<file path="src/rtl/uart_tx_scheduler_pkg.sv">
// Shared types and default parameters for the UART transmit scheduler.
package uart_sched_pkg;

  typedef enum logic [1:0] {
    IDLE,
    SEND,
    WAIT,
    GAP
  } sched_state_t;

  localparam int DEF_NUM_REQ      = 4;
  localparam int DEF_DATA_WIDTH   = 8;
  localparam int DEF_MAX_BURST    = 16;
  localparam int DEF_GAP_BITS     = 8;
  localparam int DEF_STALL_CYCLES = 1024;

endpackage

</file>
<file path="src/rtl/uart_tx_scheduler_rr_arbiter.sv">
// Combinational round-robin pick: first asserted request at or after rr_ptr.
module rr_arbiter #(
  parameter int NUM_REQ = 4,
  parameter int IDW     = $clog2(NUM_REQ)
) (
  input  logic [NUM_REQ-1:0] req,
  input  logic [IDW-1:0]     rr_ptr,
  output logic [IDW-1:0]     grant_idx,
  output logic               any_req
);

  logic [IDW-1:0] idx;

  // Scan from the farthest offset down so the nearest hit to rr_ptr is kept.
  always_comb begin
    grant_idx = '0;
    any_req   = 1'b0;
    idx       = '0;
    for (int k = NUM_REQ - 1; k >= 0; k--) begin
      idx = IDW'((int'(rr_ptr) + k) % NUM_REQ);
      if (req[idx]) begin
        grant_idx = idx;
        any_req   = 1'b1;
      end
    end
  end

endmodule

</file>
<file path="src/rtl/uart_tx_scheduler.sv">
// Message-granular round-robin sharing of one UART transmitter between
// NUM_REQ byte-stream requesters, with burst limit, stall abort and idle gap.
module uart_tx_scheduler
  import uart_sched_pkg::*;
#(
  parameter int NUM_REQ      = DEF_NUM_REQ,
  parameter int DATA_WIDTH   = DEF_DATA_WIDTH,
  parameter int MAX_BURST    = DEF_MAX_BURST,
  parameter int GAP_BITS     = DEF_GAP_BITS,
  parameter int STALL_CYCLES = DEF_STALL_CYCLES
) (
  input  logic                          clk,
  input  logic                          rst,
  input  logic [GAP_BITS-1:0]           gap_cycles,
  input  logic [NUM_REQ-1:0]            req_valid,
  input  logic [NUM_REQ*DATA_WIDTH-1:0] req_data,
  input  logic [NUM_REQ-1:0]            req_last,
  output logic [NUM_REQ-1:0]            req_ready,
  output logic [DATA_WIDTH-1:0]         uart_tx_data,
  output logic                          uart_tx_en,
  input  logic                          uart_tx_busy,
  input  logic                          uart_tx_done,
  output logic                          grant_active,
  output logic [$clog2(NUM_REQ)-1:0]    grant_id,
  output logic                          abort_pulse
);

  localparam int IDW = $clog2(NUM_REQ);
  localparam int BW  = $clog2(MAX_BURST + 1);
  localparam int SW  = $clog2(STALL_CYCLES);
  localparam logic [BW-1:0] BURST_MAX = BW'(MAX_BURST);
  localparam logic [SW-1:0] STALL_MAX = SW'(STALL_CYCLES - 1);

  sched_state_t            state;
  logic [IDW-1:0]          rr_ptr;
  logic [IDW-1:0]          arb_idx;
  logic                    any_req;
  logic [BW-1:0]           burst_cnt;
  logic [SW-1:0]           stall_cnt;
  logic                    last_q;
  logic [GAP_BITS-1:0]     gap_cnt;
  logic                    fire;
  logic                    end_grant;
  logic [IDW-1:0]          next_ptr;
  logic [DATA_WIDTH-1:0]   req_bytes [NUM_REQ];

  for (genvar i = 0; i < NUM_REQ; i++) begin : g_unpack
    assign req_bytes[i] = req_data[i*DATA_WIDTH +: DATA_WIDTH];
  end

  rr_arbiter #(
    .NUM_REQ (NUM_REQ),
    .IDW     (IDW)
  ) u_arb (
    .req       (req_valid),
    .rr_ptr    (rr_ptr),
    .grant_idx (arb_idx),
    .any_req   (any_req)
  );

  // Byte handoff is combinational so a ready requester goes out in its first SEND cycle.
  always_comb begin
    fire         = (state == SEND) && req_valid[grant_id] && !uart_tx_busy;
    uart_tx_en   = fire;
    req_ready    = fire ? (NUM_REQ'(1) << grant_id) : '0;
    uart_tx_data = fire ? req_bytes[grant_id] : '0;
    end_grant    = ((state == SEND) && !fire && (stall_cnt == STALL_MAX)) ||
                   ((state == WAIT) && uart_tx_done && (last_q || (burst_cnt == BURST_MAX)));
    next_ptr     = (grant_id == IDW'(NUM_REQ - 1)) ? '0 : grant_id + IDW'(1);
  end

  always_ff @(posedge clk or negedge rst) begin
    if (!rst) begin
      state        <= IDLE;
      grant_id     <= '0;
      grant_active <= 1'b0;
      rr_ptr       <= '0;
      burst_cnt    <= '0;
      stall_cnt    <= '0;
      last_q       <= 1'b0;
      gap_cnt      <= '0;
      abort_pulse  <= 1'b0;
    end else begin
      abort_pulse <= 1'b0;
      case (state)
        IDLE: begin
          if (any_req) begin
            grant_id     <= arb_idx;
            grant_active <= 1'b1;
            burst_cnt    <= '0;
            stall_cnt    <= '0;
            state        <= SEND;
          end
        end
        SEND: begin
          if (fire) begin
            last_q    <= req_last[grant_id];
            burst_cnt <= burst_cnt + BW'(1);
            state     <= WAIT;
          end else if (stall_cnt != STALL_MAX) begin
            stall_cnt <= stall_cnt + SW'(1);
          end
        end
        WAIT: begin
          if (uart_tx_done && !end_grant) begin
            stall_cnt <= '0;
            state     <= SEND;
          end
        end
        GAP: begin
          if (gap_cnt <= GAP_BITS'(1)) state <= IDLE;
          else gap_cnt <= gap_cnt - GAP_BITS'(1);
        end
        default: state <= IDLE;
      endcase

      // Grant release is shared by the stall abort and the normal message end.
      if (end_grant) begin
        grant_active <= 1'b0;
        rr_ptr       <= next_ptr;
        gap_cnt      <= gap_cycles;
        abort_pulse  <= (state == SEND);
        state        <= (gap_cycles != '0) ? GAP : IDLE;
      end
    end
  end

endmodule

</file>
<file path="config.mk">
export PLATFORM = ihp-sg13g2
export DESIGN_NAME = uart_tx_scheduler
export DESIGN_NICKNAME = d
export VERILOG_FILES = /design/src/rtl/uart_tx_scheduler_pkg.sv /design/src/rtl/uart_tx_scheduler_rr_arbiter.sv /design/src/rtl/uart_tx_scheduler.sv
export SDC_FILE = /design/constraint.sdc
export NUM_CORES = 1
export LEC_CHECK = 0
export BUFFER_PORTS_ARGS = -buffer_cell sg13g2_buf_4
export CORE_MARGIN = 24
export CORE_UTILIZATION = 48
export DETAILED_ROUTE_END_ITERATION = 16
export GPL_ROUTABILITY_DRIVEN = 0
export PLACE_DENSITY = 0.8
export SKIP_CTS_REPAIR_TIMING = 1
export SYNTH_ARGS = -nofsm -noshare
export SYNTH_HDL_FRONTEND = slang
export SYNTH_HIERARCHICAL = 1
export SYNTH_SLANG_ARGS = --single-unit
</file>
<file path="constraint.sdc">
create_clock -name clk -period 1.2 [get_ports clk]
set_input_delay 0.24 -clock clk [delete_from_list [all_inputs] [get_ports clk]]
set_output_delay 0.24 -clock clk [all_outputs]
set_load 0.1 [all_outputs]
</file>
==> summary.txt, run 1 <==
TritonCTS buffer count = 9
wire per inst = 30.1 um
top-area cell type share of the netlist area = 0.404
clk buf depth = 2
Synth warnings = 4
cell taking the most area after synthesis = sg13g2_dfrbpq_1
Vias/cell = 6.39
flip-flop and latch area = 1570 um2
endpoint arrival time on the critical path = 1.18 ns
ant diodes = 0
violated checks = negative setup slack
remaining max-slew budget at the tightest pin = 0.891
number of optimization iterations in the first detailed-route pass = 4
P_leak = 179 nW
DIE HEIGHT = 138 um
maximum capacitance violations = 0
DRC viols = 0
largest vdd supply drop = 3830 uV
unrepaired setup endpoints after global routing = true
actual transition at the worst max-transition pin = 0.273 ns
final number of max-transition violations = 0
setup violators final = 36
post-synthesis register bit count = 32
DIE AREA = 19,000 um2
maximum achievable frequency = 0.702 GHz
CP Max Fanout = 8
pins over their fanout limit = 0
Well Taps = 0
post-synth cell types = 34
clock tree sinks = 32
largest net degree at the start of global routing = 9
Starting Density = 0.498
CTS tree = built
via count of the first global-routing pass = 2,219
Total Routed Length = 11.2 mm
total of buffers placed on input and output ports = 68
area of the multi-input gates = 2210 um2
Worst Path Class, Setup = flop to output pin
count of pins on the block boundary = 69
netlist area before placement = 3880 um2
cell at the root of the clock tree = sg13g2_buf_4
total power density per cell area = 368 nW/um2
worst-case setup slack after placement = -0.0488 ns
CP Launch Type = flop
maximum level of the CTS H-tree = 3
placeable core region = 7800 um2
clock period minus final worst setup slack = 1.42 ns
final setup margin = -0.224 ns
required time of the critical path = 0.96 ns
top cells by area, synth = sg13g2_dfrbpq_1 40%, sg13g2_mux4_1 8.8%, sg13g2_mux2_1 4.7%
cell count after synthesis = 233
Congestion Overflow GR = 0
starting DRC count in detailed routing = 226
half-perimeter wire length after detailed placement = 8.06 mm
horizontal die dimension = 138 um
number of nets in the layout = 421
clock transition at the registers of the reported paths = 0.04 ns
clock insertion delay at the later pin of the skew report = 0.22 ns
count of standard-cell rows = 23
Area growth syn-to-layout = 51.8%
Final Hold Violating Endpoints = 0
final worst clock skew = 0.00525 ns
Critical Path Sink Type = output pin
Mapped Nets = 285
share of the cycle needed by the critical path after routing = 1.19
sequential element share of the synthesized area = 0.404
run status = finished, violations left
number of antenna-violating nets in the routed design = 0
Fill cells = 308
antenna violations before repair = 0
vias = 2,382
worst-case hold slack = 0.187 ns
layout cell share with drive strength beyond 1 = 0.362
worst min path class = input pin to flop
combined global-route utilization of all metal layers = 0.0700
mean area per synthesized cell = 16.7 um2
setup tns final = -4.43 ns
first-pass GRT wire length = 15.0 mm
cell families (layout without fill, tap and decap cells):
group / after synthesis / count (layout) / share of synthesized area
xor+xnor: 9 / 9 / 0.0336
buf+inv: 26 / 166 / 0.0593
flops: 32 / 32 / 0.404
simple gates: 102 / 102 / 0.247
compound gates: 45 / 45 / 0.121
mux: 19 / 19 / 0.135
report_power, final:
group	switching, mW	internal, mW
clock network	0.275	0.330
registers	0.00417	1.39
logic	0.0605	0.107
total	0.340	1.83
cell usage in the layout, fill, tap and decap left out, drive strengths merged:
| cell type | netlist | layout |
|---|---|---|
| nand2 | 14 | 14 |
| and3 | 2 | 2 |
| or2 | 1 | 1 |
| a221oi | 7 | 7 |
| inv | 16 | 16 |
| nand3b | 5 | 5 |
| nor2 | 23 | 23 |
| nand2b | 8 | 8 |
| nor2b | 5 | 5 |
| and2 | 11 | 11 |
| buf | 10 | 150 |
| or4 | 2 | 2 |
| nand3 | 12 | 12 |
| mux4 | 9 | 9 |
| a21oi | 17 | 17 |
| nor4 | 8 | 8 |
| nor3 | 7 | 7 |
| xnor2 | 5 | 5 |
| mux2 | 10 | 10 |
| xor2 | 4 | 4 |
| a22oi | 4 | 4 |
| o21ai | 12 | 12 |
| a21o | 5 | 5 |
| and4 | 1 | 1 |
| nand4 | 3 | 3 |
| dfrbpq | 32 | 32 |
cell type report:
| cell class | instances | area share |
|---|---|---|
| clock buffer | 15 | 0.0296 |
| timing repair buffer | 135 | 0.313 |
| multi-input combinational | 175 | 0.374 |
| inverter | 16 | 0.0157 |
| sequential | 32 | 0.267 |
stage by stage:
step                      cells  utilization  power [mW]  instance area [um2]
after global placement      340        0.672        1.57                 5250
after detailed placement    340        0.672        1.57                 5250
after floorplan             233            -        1.44                 4070
after global routing        373        0.755        2.23                 5890
final                       373        0.755        2.17                 5890
after CTS                   355        0.695        2.17                 5420
final timing paths:
path                            slack (ns)  depth (start not counted)                startpoint                        to
worst min register to register        0.32                          2  stall_cnt[8]$_DFFE_PN0P_  stall_cnt[8]$_DFFE_PN0P_
worst max register to register       -0.16                          8   grant_id[0]$_DFFE_PN0P_    gap_cnt[7]$_DFFE_PN0P_
worst min-delay path                  0.19                          3             gap_cycles[0]    gap_cnt[0]$_DFFE_PN0P_
max in group asynchronous             0.67                          2                       rst   grant_id[0]$_DFFE_PN0P_
min in group asynchronous             0.23                          1                       rst  stall_cnt[3]$_DFFE_PN0P_
worst max-delay path                 -0.22                          6   grant_id[0]$_DFFE_PN0P_           uart_tx_data[4]
sequential cells by signal, summed over array words and instances, names as in the netlist:
name / count
stall_cnt: 10
gap_cnt: 8
burst_cnt: 5
grant_id: 2
rr_ptr: 2
state: 2
abort_pulse: 1
grant_active: 1
last_q: 1
metal layers:
| metal | vias up | wire [um] | track usage |
|---|---|---|---|
| Metal3 | 132 | 3850 | 0.0936 |
| Metal5 | - | 0 | 0 |
| Metal1 | 1156 | - | - |
| Metal2 | 1094 | 6380 | 0.199 |
| Metal4 | 0 | 1020 | 0 |
worst max-delay path, cell delays in order (launching register included):
cell and delay, ns:
sg13g2_dfrbpq_2 0.22, sg13g2_mux2_1 0.16, sg13g2_a22oi_1 0.11, sg13g2_nor2_2 0.13
sg13g2_buf_8 0.11, sg13g2_and2_2 0.11, sg13g2_buf_8 0.11
synthesized netlist by cell type:
master and instances:
sg13g2_buf_4 2, sg13g2_nor2_2 1, sg13g2_nor2b_1 4, sg13g2_nand2_1 14, sg13g2_buf_2 1, sg13g2_nor4_2 2, sg13g2_nand4_1 3, sg13g2_inv_1 16
sg13g2_nand3_1 12, sg13g2_and3_1 2, sg13g2_nor2b_2 1, sg13g2_nor2_1 22, sg13g2_mux2_1 10, sg13g2_a21o_1 5, sg13g2_and4_1 1, sg13g2_nand2b_2 1
sg13g2_buf_8 1, sg13g2_buf_16 1, sg13g2_xor2_1 4, sg13g2_nor3_1 7, sg13g2_buf_1 5, sg13g2_a221oi_1 7, sg13g2_nor4_1 6, sg13g2_o21ai_1 12
sg13g2_a21oi_1 17, sg13g2_or4_2 2, sg13g2_or2_1 1, sg13g2_dfrbpq_1 32, sg13g2_nand2b_1 7, sg13g2_mux4_1 9, sg13g2_and2_1 11, sg13g2_a22oi_1 4
sg13g2_nand3b_1 5, sg13g2_xnor2_1 5
Power figures use the tool's default switching activity.
==> run 2: changes to the inputs <==
--- a/config.mk
+++ b/config.mk
@@ -10,6 +10,7 @@
 export CORE_UTILIZATION = 48
 export DETAILED_ROUTE_END_ITERATION = 16
 export GPL_ROUTABILITY_DRIVEN = 0
+export MAX_ROUTING_LAYER = Metal4
 export PLACE_DENSITY = 0.8
 export SKIP_CTS_REPAIR_TIMING = 1
 export SYNTH_ARGS = -nofsm -noshare
==> summary.txt, run 2 (synthesized netlist as in run 1, its figures left out) <==
combined global-route utilization of all metal layers = 0.0973
maximum achievable frequency = 0.702 GHz
clock insertion delay at the later pin of the skew report = 0.22 ns
vias = 2,361
clock tree sinks = 32
worst-case setup slack after placement = -0.0488 ns
endpoint arrival time on the critical path = 1.19 ns
Congestion Overflow GR = 0
P_leak = 179 nW
starting DRC count in detailed routing = 183
maximum level of the CTS H-tree = 3
layout cell share with drive strength beyond 1 = 0.362
wire per inst = 30.1 um
DIE AREA = 19,000 um2
number of optimization iterations in the first detailed-route pass = 5
worst-case hold slack = 0.188 ns
CP Max Fanout = 8
placeable core region = 7800 um2
actual transition at the worst max-transition pin = 0.271 ns
number of nets in the layout = 421
registers with the most flip-flops = stall_cnt x10, gap_cnt x8, burst_cnt x5
ant diodes = 0
run status = finished, violations left
first-pass GRT wire length = 15.0 mm
commonest non-fill, non-tap cells in the layout = 65 x sg13g2_buf_4, 56 x sg13g2_buf_1, 28 x sg13g2_dfrbpq_1
number of antenna-violating nets in the routed design = 0
commonest non-fill, non-tap cell in the layout = sg13g2_buf_4
maximum capacitance violations = 0
largest vdd supply drop = 3830 uV
clock transition at the registers of the reported paths = 0.04 ns
Final Hold Violating Endpoints = 0
TritonCTS buffer count = 9
pins over their fanout limit = 0
worst min path class = input pin to flop
Area growth syn-to-layout = 51.8%
largest reg by FF count = stall_cnt
share of the cycle needed by the critical path after routing = 1.19
final worst clock skew = 0.00556 ns
power share of the clock group = 0.279
final setup margin = -0.225 ns
largest net degree at the start of global routing = 9
setup violators final = 36
cell at the root of the clock tree = sg13g2_buf_4
remaining max-slew budget at the tightest pin = 0.892
sw frac = 0.157
total of buffers placed on input and output ports = 68
violated checks = negative setup slack
Well Taps = 0
clock period minus final worst setup slack = 1.43 ns
Critical Path Sink Type = output pin
Starting Density = 0.498
DIE HEIGHT = 138 um
total power density per cell area = 368 nW/um2
switching power of the nets = 0.339 mW
CP Launch Type = flop
unrepaired setup endpoints after global routing = true
count of pins on the block boundary = 69
sequential share of power = 0.643
antenna violations before repair = 0
combinational share of power = 0.077
Worst Path Class, Setup = flop to output pin
dpl cell area = 5250 um2
final number of max-transition violations = 0
CTS tree = built
DRC viols = 0
clk buf depth = 2
design area = 5890 um2
half-perimeter wire length after detailed placement = 8.06 mm
Total Routed Length = 11.2 mm
horizontal die dimension = 138 um
max reg flops = 10
Vias/cell = 6.33
Fill cells = 308
internal power contribution = 1.83 mW
count of standard-cell rows = 23
via count of the first global-routing pass = 2,235
required time of the critical path = 0.96 ns
==> run 2: cell counts in the layout (fill, tap and decap cells not counted) <==
No cell type changed its count.
==> run 2: area by class of cell <==
cell class              instances  area, um2  share of cell area
clock buffers                  15        174              0.0296
multi-input cells             175       2210               0.374
inverters                      16       92.5              0.0157
flip-flops and latches         32       1570               0.267
repair buffers                135       1850               0.313
==> run 2: critical path, cell delays in order, from the launching register on <==
cell	delay, ns
sg13g2_dfrbpq_2	0.22
sg13g2_mux2_1	0.17
sg13g2_a22oi_1	0.12
sg13g2_nor2_2	0.13
sg13g2_buf_8	0.11
sg13g2_and2_2	0.11
sg13g2_buf_8	0.11
==> run 2: power by group through the flow <==
stage          Clock [mW]  Combinational (mW)  Sequential (mW)
6_report            0.605               0.168             1.39
5_1_grt             0.657               0.180             1.39
4_1_cts             0.611               0.161             1.39
3_5_place_dp            0               0.161             1.41
3_3_place_gp            0               0.158             1.41
2_1_floorplan           0              0.0319             1.41
==> run 2: through the flow <==
step,cells,TNS [ns],power [mW],utilization
after floorplan,233,-6.78,1.44,-
after global placement,340,-0.274,1.57,0.672
after detailed placement,340,-0.685,1.57,0.672
after CTS,355,-2.65,2.17,0.695
after global routing,373,-7.18,2.23,0.755
final,373,-4.35,2.17,0.755
==> run 2: worst paths after layout <==
path | to | from | cells past startpoint | slack, ns
setup / recovery | uart_tx_data[4] | grant_id[0]$_DFFE_PN0P_ | 6 | -0.23
hold / removal | gap_cnt[0]$_DFFE_PN0P_ | gap_cycles[0] | 3 | 0.19
setup reg to reg | gap_cnt[7]$_DFFE_PN0P_ | grant_id[0]$_DFFE_PN0P_ | 8 | -0.16
hold reg to reg | stall_cnt[8]$_DFFE_PN0P_ | stall_cnt[8]$_DFFE_PN0P_ | 2 | 0.33
max in group asynchronous | grant_id[0]$_DFFE_PN0P_ | rst | 2 | 0.66
min in group asynchronous | stall_cnt[3]$_DFFE_PN0P_ | rst | 1 | 0.22
==> run 2: metal layers <==
| layer | up-vias | wire, um | track usage | share of wire |
|---|---|---|---|---|
| Metal5 | - | 0 | - | 0 |
| Metal4 | 0 | 1140 | 0 | 0.10 |
| Metal3 | 135 | 3770 | 0.0935 | 0.34 |
| Metal2 | 1073 | 6310 | 0.200 | 0.56 |
| Metal1 | 1153 | - | - | - |
==> run 3: changes to the inputs <==
--- a/config.mk
+++ b/config.mk
@@ -6,7 +6,7 @@
 export NUM_CORES = 1
 export LEC_CHECK = 0
 export BUFFER_PORTS_ARGS = -buffer_cell sg13g2_buf_4
-export CORE_MARGIN = 24
+export CORE_ASPECT_RATIO = 2
 export CORE_UTILIZATION = 48
 export DETAILED_ROUTE_END_ITERATION = 16
 export GPL_ROUTABILITY_DRIVEN = 0
==> summary.txt, run 3 (synthesized netlist as in run 1, its figures left out) <==
total power density per cell area = 365 nW/um2
registers with the most flip-flops = stall_cnt x10, gap_cnt x8, burst_cnt x5
Metal3 routed WL = 3.53 mm
TritonCTS buffer count = 9
sw frac = 0.150
clock transition at the registers of the reported paths = 0.04 ns
Starting Density = 0.495
capturing point of the worst reg2reg path = state[0]$_DFFE_PN0P_
wl on Metal2 = 6.08 mm
violated checks = negative setup slack
Congestion Overflow GR = 0
max reg flops = 10
sequential share of power = 0.649
required time of the critical path = 0.96 ns
horizontal die dimension = 98.6 um
combinational share of power = 0.077
remaining max-slew budget at the tightest pin = 0.887
commonest non-fill, non-tap cells in the layout = 68 x sg13g2_buf_4, 44 x sg13g2_buf_1, 28 x sg13g2_dfrbpq_1
share of the cycle needed by the critical path after routing = 1.19
ant diodes = 0
combined global-route utilization of all metal layers = 0.120
Worst Reg2Reg Path Length in Cells = 8
number of antenna-violating nets in the routed design = 0
number of optimization iterations in the first detailed-route pass = 4
maximum achievable frequency = 0.701 GHz
maximum capacitance violations = 0
setup violators final = 36
clock period minus final worst setup slack = 1.43 ns
CP Max Fanout = 5
setup tns final = -4.13 ns
reg2reg setup slack = -0.12 ns
power share of the clock group = 0.275
launch point of the critical path = grant_id[0]$_DFFE_PN0P_
Worst Path Class, Setup = flop to output pin
Fill cells = 333
wire per inst = 28.8 um
pins over their fanout limit = 0
capturing instance or port of the critical path = uart_tx_data[5]
CTS tree = built
clk buf depth = 2
largest vdd supply drop = 5310 uV
layout cell share with drive strength beyond 1 = 0.369
CP Launch Type = flop
Vias/cell = 6.25
DIE AREA = 16,000 um2
clock tree sinks = 32
worst-case setup slack after placement = -0.0509 ns
actual transition at the worst max-transition pin = 0.283 ns
DIE HEIGHT = 162 um
Well Taps = 0
total of buffers placed on input and output ports = 68
P_leak = 180 nW
via count of the first global-routing pass = 2,121
starting DRC count in detailed routing = 189
number of nets in the layout = 411
run status = finished, violations left
switching power of the nets = 0.323 mW
cell at the root of the clock tree = sg13g2_buf_4
DRC viols = 0
internal power contribution = 1.83 mW
Metal4 WL post-DR = 824 um
antenna violations before repair = 0
half-perimeter wire length after detailed placement = 7.84 mm
Critical Path Sink Type = output pin
count of standard-cell rows = 33
clock insertion delay at the later pin of the skew report = 0.22 ns
largest reg by FF count = stall_cnt
largest net degree at the start of global routing = 9
count of pins on the block boundary = 69
final setup margin = -0.227 ns
unrepaired setup endpoints after global routing = true
maximum level of the CTS H-tree = 3
vias = 2,267
first-pass GRT wire length = 14.5 mm
worst min path class = input pin to flop
final number of max-transition violations = 0
final worst clock skew = 0.00818 ns
commonest non-fill, non-tap cell in the layout = sg13g2_buf_4
placeable core region = 7840 um2
Total Routed Length = 10.4 mm
reg2reg start = grant_id[0]$_DFFE_PN0P_
Final Hold Violating Endpoints = 0
Area growth syn-to-layout = 51.7%
endpoint arrival time on the critical path = 1.19 ns
==> run 3: power by group through the flow <==
stage | registers (mW) | logic [mW] | clock network (mW)
after floorplan | 1.41 | 0.0319 | 0
after global placement | 1.41 | 0.156 | 0
after detailed placement | 1.41 | 0.159 | 0
after CTS | 1.39 | 0.159 | 0.599
after global routing | 1.39 | 0.176 | 0.657
final | 1.39 | 0.165 | 0.590
==> run 3: worst min-delay path by stage <==
stage                        startpoint                       end  cells after the start
3_3_place_gp   stall_cnt[8]$_DFFE_PN0P_  stall_cnt[8]$_DFFE_PN0P_                      2
6_report                  gap_cycles[5]    gap_cnt[5]$_DFFE_PN0P_                      3
3_5_place_dp   grant_active$_DFFE_PN0P_  grant_active$_DFFE_PN0P_                      2
4_1_cts                   gap_cycles[6]    gap_cnt[6]$_DFFE_PN0P_                      3
5_1_grt                   gap_cycles[5]    gap_cnt[5]$_DFFE_PN0P_                      3
2_1_floorplan  stall_cnt[8]$_DFFE_PN0P_  stall_cnt[8]$_DFFE_PN0P_                      2
==> run 3: critical path, stage by stage, from the launching register on <==
cell and delay, ns:
sg13g2_dfrbpq_2 0.21, sg13g2_mux2_1 0.16, sg13g2_a22oi_1 0.12, sg13g2_nor2_2 0.14, sg13g2_buf_8 0.11, sg13g2_and2_2 0.13, sg13g2_buf_16 0.10
==> run 3: cell type report <==
cell class	instances	area [um2]	share of cell area
Multi-Input combinational cell	175	2200	0.374
Timing Repair Buffer	125	1850	0.314
Sequential cell	32	1570	0.267
Clock buffer	15	174	0.0296
Inverter	16	87.1	0.0148
==> run 3: layer usage <==
| layer | vias to the layer above | GRT usage | share of wire |
|---|---|---|---|
| Metal5 | - | - | 0 |
| Metal2 | 1021 | 0.257 | 0.58 |
| Metal4 | 0 | 0 | 0.079 |
| Metal3 | 109 | 0.107 | 0.34 |
| Metal1 | 1137 | - | - |
==> run 3: stage by stage <==
step                      cell area [um2]  hold slack (ns)  utilization  total power, mW  std cells
after floorplan                      4070            0.281            -             1.44        233
after global placement               5220            0.302        0.666             1.56        337
after detailed placement             5220            0.320        0.666             1.57        337
after CTS                            5400            0.178        0.688             2.15        352
after global routing                 5890            0.176        0.751             2.23        363
final                                5890            0.196        0.751             2.15        363
